$ cat config.mk
export PLATFORM = ihp-sg13g2
export DESIGN_NAME = if_fetch_ctrl
export DESIGN_NICKNAME = d
export VERILOG_FILES = /design/src/rtl/if_fetch_ctrl.sv
export SDC_FILE = /design/constraint.sdc
export NUM_CORES = 1
export LEC_CHECK = 0
export BUFFER_PORTS_ARGS = -buffer_cell sg13g2_buf_2
export CORE_UTILIZATION = 47
export DETAILED_ROUTE_END_ITERATION = 10
export PLACE_DENSITY = 0.82
export SYNTH_ARGS = -nofsm -noshare
export SYNTH_HDL_FRONTEND = slang
export SYNTH_SLANG_ARGS = --single-unit
$ cat constraint.sdc
create_clock -name clk -period 1.8 [get_ports clk]
set_clock_uncertainty 0.05 [all_clocks]
set_input_delay 0.36 -clock clk [delete_from_list [all_inputs] [get_ports clk]]
set_output_delay 0.36 -clock clk [all_outputs]
set_load 0.05 [all_outputs]
$ cat src/rtl/if_fetch_ctrl.sv
// Instruction-fetch sequencer: owns the PC, issues fixed-latency reads to
// instruction memory and pulses IF_kick_up when the fetched word is valid.
module if_fetch_ctrl #(
  parameter logic [31:0] RESET_PC    = 32'h0000_0000,
  parameter int unsigned MEM_LATENCY = 1
) (
  input  logic        clk,
  input  logic        reset,
  input  logic        stall,
  input  logic        redirect_valid,
  input  logic [31:0] redirect_pc,
  output logic        inst_mem_req,
  output logic [31:0] inst_mem_addr,
  output logic        IF_kick_up,
  output logic [31:0] fetch_pc,
  output logic [31:0] inst_count
);

  typedef enum logic [1:0] {
    IDLE = 2'd0,
    REQ  = 2'd1,
    WAIT = 2'd2,
    HOLD = 2'd3
  } state_t;

  localparam logic [31:0] PC_ALIGN  = 32'hFFFF_FFFC;
  localparam logic [31:0] PC_INIT   = RESET_PC & PC_ALIGN;
  localparam logic [2:0]  WAIT_INIT = 3'(MEM_LATENCY - 1);

  state_t      state_q, state_d;
  logic [31:0] pc_q, pc_d;
  logic [31:0] cnt_q, cnt_d;
  logic [2:0]  wait_q, wait_d;

  always_ff @(posedge clk or posedge reset) begin
    if (reset) begin
      state_q <= IDLE;
      pc_q    <= PC_INIT;
      cnt_q   <= '0;
      wait_q  <= '0;
    end else begin
      state_q <= state_d;
      pc_q    <= pc_d;
      cnt_q   <= cnt_d;
      wait_q  <= wait_d;
    end
  end

  always_comb begin
    state_d      = state_q;
    pc_d         = pc_q;
    cnt_d        = cnt_q;
    wait_d       = wait_q;
    inst_mem_req = 1'b0;
    IF_kick_up   = 1'b0;

    unique case (state_q)
      IDLE: state_d = REQ;
      REQ: begin
        inst_mem_req = 1'b1;
        wait_d       = WAIT_INIT;
        state_d      = WAIT;
      end
      WAIT: begin
        if (wait_q != '0) begin
          wait_d = wait_q - 3'd1;
        end else if (!stall) begin
          IF_kick_up = 1'b1;
          pc_d       = pc_q + 32'd4;
          cnt_d      = cnt_q + 32'd1;
          state_d    = REQ;
        end else begin
          state_d = HOLD;
        end
      end
      HOLD: begin
        if (!stall) begin
          IF_kick_up = 1'b1;
          pc_d       = pc_q + 32'd4;
          cnt_d      = cnt_q + 32'd1;
          state_d    = REQ;
        end
      end
      default: state_d = IDLE;
    endcase

    // Redirect overrides everything decoded above, discarding any delivery.
    if (redirect_valid) begin
      IF_kick_up = 1'b0;
      pc_d       = redirect_pc & PC_ALIGN;
      cnt_d      = cnt_q;
      wait_d     = '0;
      state_d    = REQ;
    end
  end

  assign inst_mem_addr = pc_q;
  assign fetch_pc      = pc_q;
  assign inst_count    = cnt_q;

  a_req_only_in_req : assert property (@(posedge clk) disable iff (reset)
    inst_mem_req |-> (state_q == REQ));
  a_no_kick_on_redirect : assert property (@(posedge clk) disable iff (reset)
    IF_kick_up |-> !redirect_valid);
  a_no_back_to_back_kick : assert property (@(posedge clk) disable iff (reset)
    IF_kick_up |=> !IF_kick_up);

endmodule
==> run_results.csv <==
group,metric,value,unit
finish,area_delta_synth_final,23.1,%
floorplan,die-area,23800,sq um
finish,regArea,3280,sq um
finish,multi_input_area,2930,sq um
sta,hold_viol,0,
sta,setup_tns,0,ns
setup_path,reg2regPathDepth,7,
place,pre_cts_ws,0.154,ns
floorplan,rows,31,
power,p_per_area,483,nW/um^2
synthesis,ys_types,31,
setup_path,r2r_end,"inst_count[18]",
route,wl_metal3,5870,microns
setup_path,crit_required,1.39,ns
floorplan,fp.coreArea,13900,sq um
sta,setup_violations,0,
sta,slew_headroom,0.830,
setup_path,cp_max_fo,7,
synthesis,synth_seq_cells,67,
route,via_per_inst,5.90,
floorplan,die_w,154,microns
worst_hold_path,hp-start,"redirect_pc[2]",
finish,final_common_cell,"buf_2",
synthesis,ys_warn_count,1,
floorplan,die_h,154,microns
synthesis,synth_seq_area_share,0.490,
clock_tree,cts.path.max_buffers,2,
route,ant_nets,0,
finish,antenna_cells,0,
setup_path,arrival,1.30,ns
synthesis,syn_area,6700,sq um
place,dp_hpwl,11200,microns
route,drtIter0Drc,242,
power,p_comb_frac,0.162,
sta,tightest_slew,0.427,ns
setup_path,reg2reg_slack,0.23,ns
place,gp_congestion,0.552,
grt,grt_pass1_wl,22000,microns
place,port_buffers,127,
sta,rsz0062_at_grt,"no",
sta,max_freq,0.587,GHz
clock_tree,clk_pin_slew,0.03,ns
clock_tree,htreeDepth,4,
setup_path,r2r-start,"inst_count[0]",
grt,antenna_found_initial,0,
floorplan,start_util,0.480,
grt,grt_max_degree,17,
sta,min_period_over_period,0.947,
clock_tree,cts_hold_buf,0,
clock_tree,numCtsBuffers,17,
synthesis,avgSynthCellArea,16.1,sq um
route,wirelength,14300,microns
clock_tree,worstSkewPairLatency,0.34,ns
sta,postLayoutSetupSlackWorst,0.0950,ns
route,route.detailed.drc,0,
floorplan,num_tap_cells,0,
setup_path,worstSetupPathType,"flip-flop to output pin",
power,swShare,0.247,
finish,layout-drive-gt1-share,0.268,
finish,layout_common_cells,"buf_2, dfrbpq_1, nand2_1",
power,internal-power,3.00,mW
power,p_clk_frac,0.283,
synthesis,synth_cells,416,
outcome,failed_checks,"max-fanout violations",
clock_tree,cts_sinks,67,
grt,grt_pass1_vias,3317,
route,wl_metal2,8090,microns
worst_hold_path,worstHoldPathType,"input port to flip-flop",
sta,drv_fanout,1,
route,route.metal4.wl,296,microns
power,ir_worst_vdd,6010,uV
route,wl_per_cell,25.4,microns
power,p_leak,403,nW
synthesis,synthFlopType,"dfrbpq_1",
grt,grt_overflow,0,
clock_tree,cts_root_buf,"buf_4",
grt,grt_usage,0.0816,
outcome,outcome,"finished, violations left",
flow_run,maxCapViolCount,0,
sta,slew_viol_final,0,
route,vias,3320,
clock_tree,cts_tree,"done",
setup_path,critPathCaptureType,"output pin",
finish,n_fill_cell,766,
sta,finalCriticalPeriod,1.71,ns
worst_hold_path,min_path_cells,3,
power,seq_power_share,0.555,
floorplan,ios,134,
setup_path,crit_path_start_kind,"flip-flop",
route,drt_pass1_iterations,4,
worst_hold_path,whs_endpoint,"fetch_pc[2]",
power,power_switching,0.985,mW
finish,final_nets,588,
## area by class of cell
cell class | count | share of cell area
Inverter | 18 | 0.0119
Multi-Input combinational cell | 281 | 0.356
Clock buffer | 17 | 0.0475
Sequential cell | 67 | 0.398
Tie cell | 4 | 0.00352
Clock inverter | 13 | 0.00858
Timing Repair Buffer | 163 | 0.175
## routing by layer
| layer | track usage | share of wire | up-vias |
|---|---|---|---|
| Metal1 | - | - | 1737 |
| Metal2 | 0.222 | 0.57 | 1513 |
| Metal3 | 0.117 | 0.41 | 68 |
| Metal4 | 0.000384 | 0.021 | 2 |
| Metal5 | 0 | 0.0015 | - |
## power groups by stage
stage | combinational, mW | clock (mW) | sequential, mW
after global routing | 0.682 | 1.22 | 2.22
after detailed placement | 0.650 | 0 | 2.23
after floorplan | 0.298 | 0 | 2.38
final | 0.647 | 1.13 | 2.21
after CTS | 0.652 | 1.15 | 2.21
after global placement | 0.641 | 0 | 2.22
## how the worst max path moves through the flow
stage	startpoint	end	slack [ns]
after floorplan	reset	fetch_pc[10]	0.01
after detailed placement	redirect_valid	inst_count[18]	0.15
final	wait_q[0]	IF_kick_up	0.09
after global routing	wait_q[0]	IF_kick_up	0.03
after global placement	redirect_valid	inst_count[18]	0.25
after CTS	wait_q[0]	IF_kick_up	0.004
## critical path: stages, from the launching register on
cell      delay [ns]
dfrbpq_1        0.23
nor3_1          0.21
o21ai_1         0.14
nor2_2          0.17
buf_2           0.20
## through the flow
stage | hold WS [ns] | cell area, sq um | util | cells | power [mW]
global placement | 0.218 | 7780 | 0.558 | 533 | 2.86
CTS | 0.124 | 8240 | 0.591 | 563 | 4.01
global route | 0.108 | 8240 | 0.591 | 563 | 4.13
floorplan | 0.241 | 6720 | - | 419 | 2.68
detailed placement | 0.222 | 7780 | 0.558 | 533 | 2.88
finish | 0.140 | 8240 | 0.591 | 563 | 3.98
## cells by family (layout without fill, tap and decap cells)
logic type,after synthesis,after routing,synth area share
XOR/XNOR,48,48,0.104
AO/OA/AOI/OAI,38,38,0.0552
other,1,4,0.00108
flip-flops,67,67,0.490
buffers and inverters,67,211,0.0715
AND/OR/NAND/NOR,192,192,0.270
multiplexers,3,3,0.00813
## synthesized netlist by cell type, drive strengths merged, types with 2 or more instances
| cell type | number | area share |
|---|---|---|
| nor2 | 20 | 0.022 |
| a22oi | 5 | 0.0081 |
| and3 | 6 | 0.011 |
| xnor2 | 27 | 0.059 |
| a21oi | 2 | 0.0035 |
| nor2b | 13 | 0.018 |
| nand4 | 17 | 0.028 |
| buf | 49 | 0.057 |
| nand2b | 6 | 0.0081 |
| and4 | 8 | 0.017 |
| nand2 | 52 | 0.056 |
| o21ai | 28 | 0.038 |
| or4 | 10 | 0.022 |
| mux2 | 3 | 0.0081 |
| and2 | 2 | 0.0027 |
| a21o | 3 | 0.0057 |
| dfrbpq | 67 | 0.49 |
| nand3 | 26 | 0.035 |
| nor3 | 16 | 0.022 |
| inv | 18 | 0.015 |
| nor4 | 12 | 0.021 |
| or3 | 2 | 0.0038 |
| xor2 | 21 | 0.046 |
## registers in the layout, indices dropped and copies added (netlist names)
name        flops
fetch_pc       30
state_q         2
wait_q          3
inst_count     32
## repair_timing
action | CTS | global route
endpoints found under the setup margin | 0 | 1
setup buffers | 0 | 0
gates resized for setup | 0 | 1
endpoints found under the hold margin | 0 | 0
No activity file was read; power rests on OpenSTA's default activity.
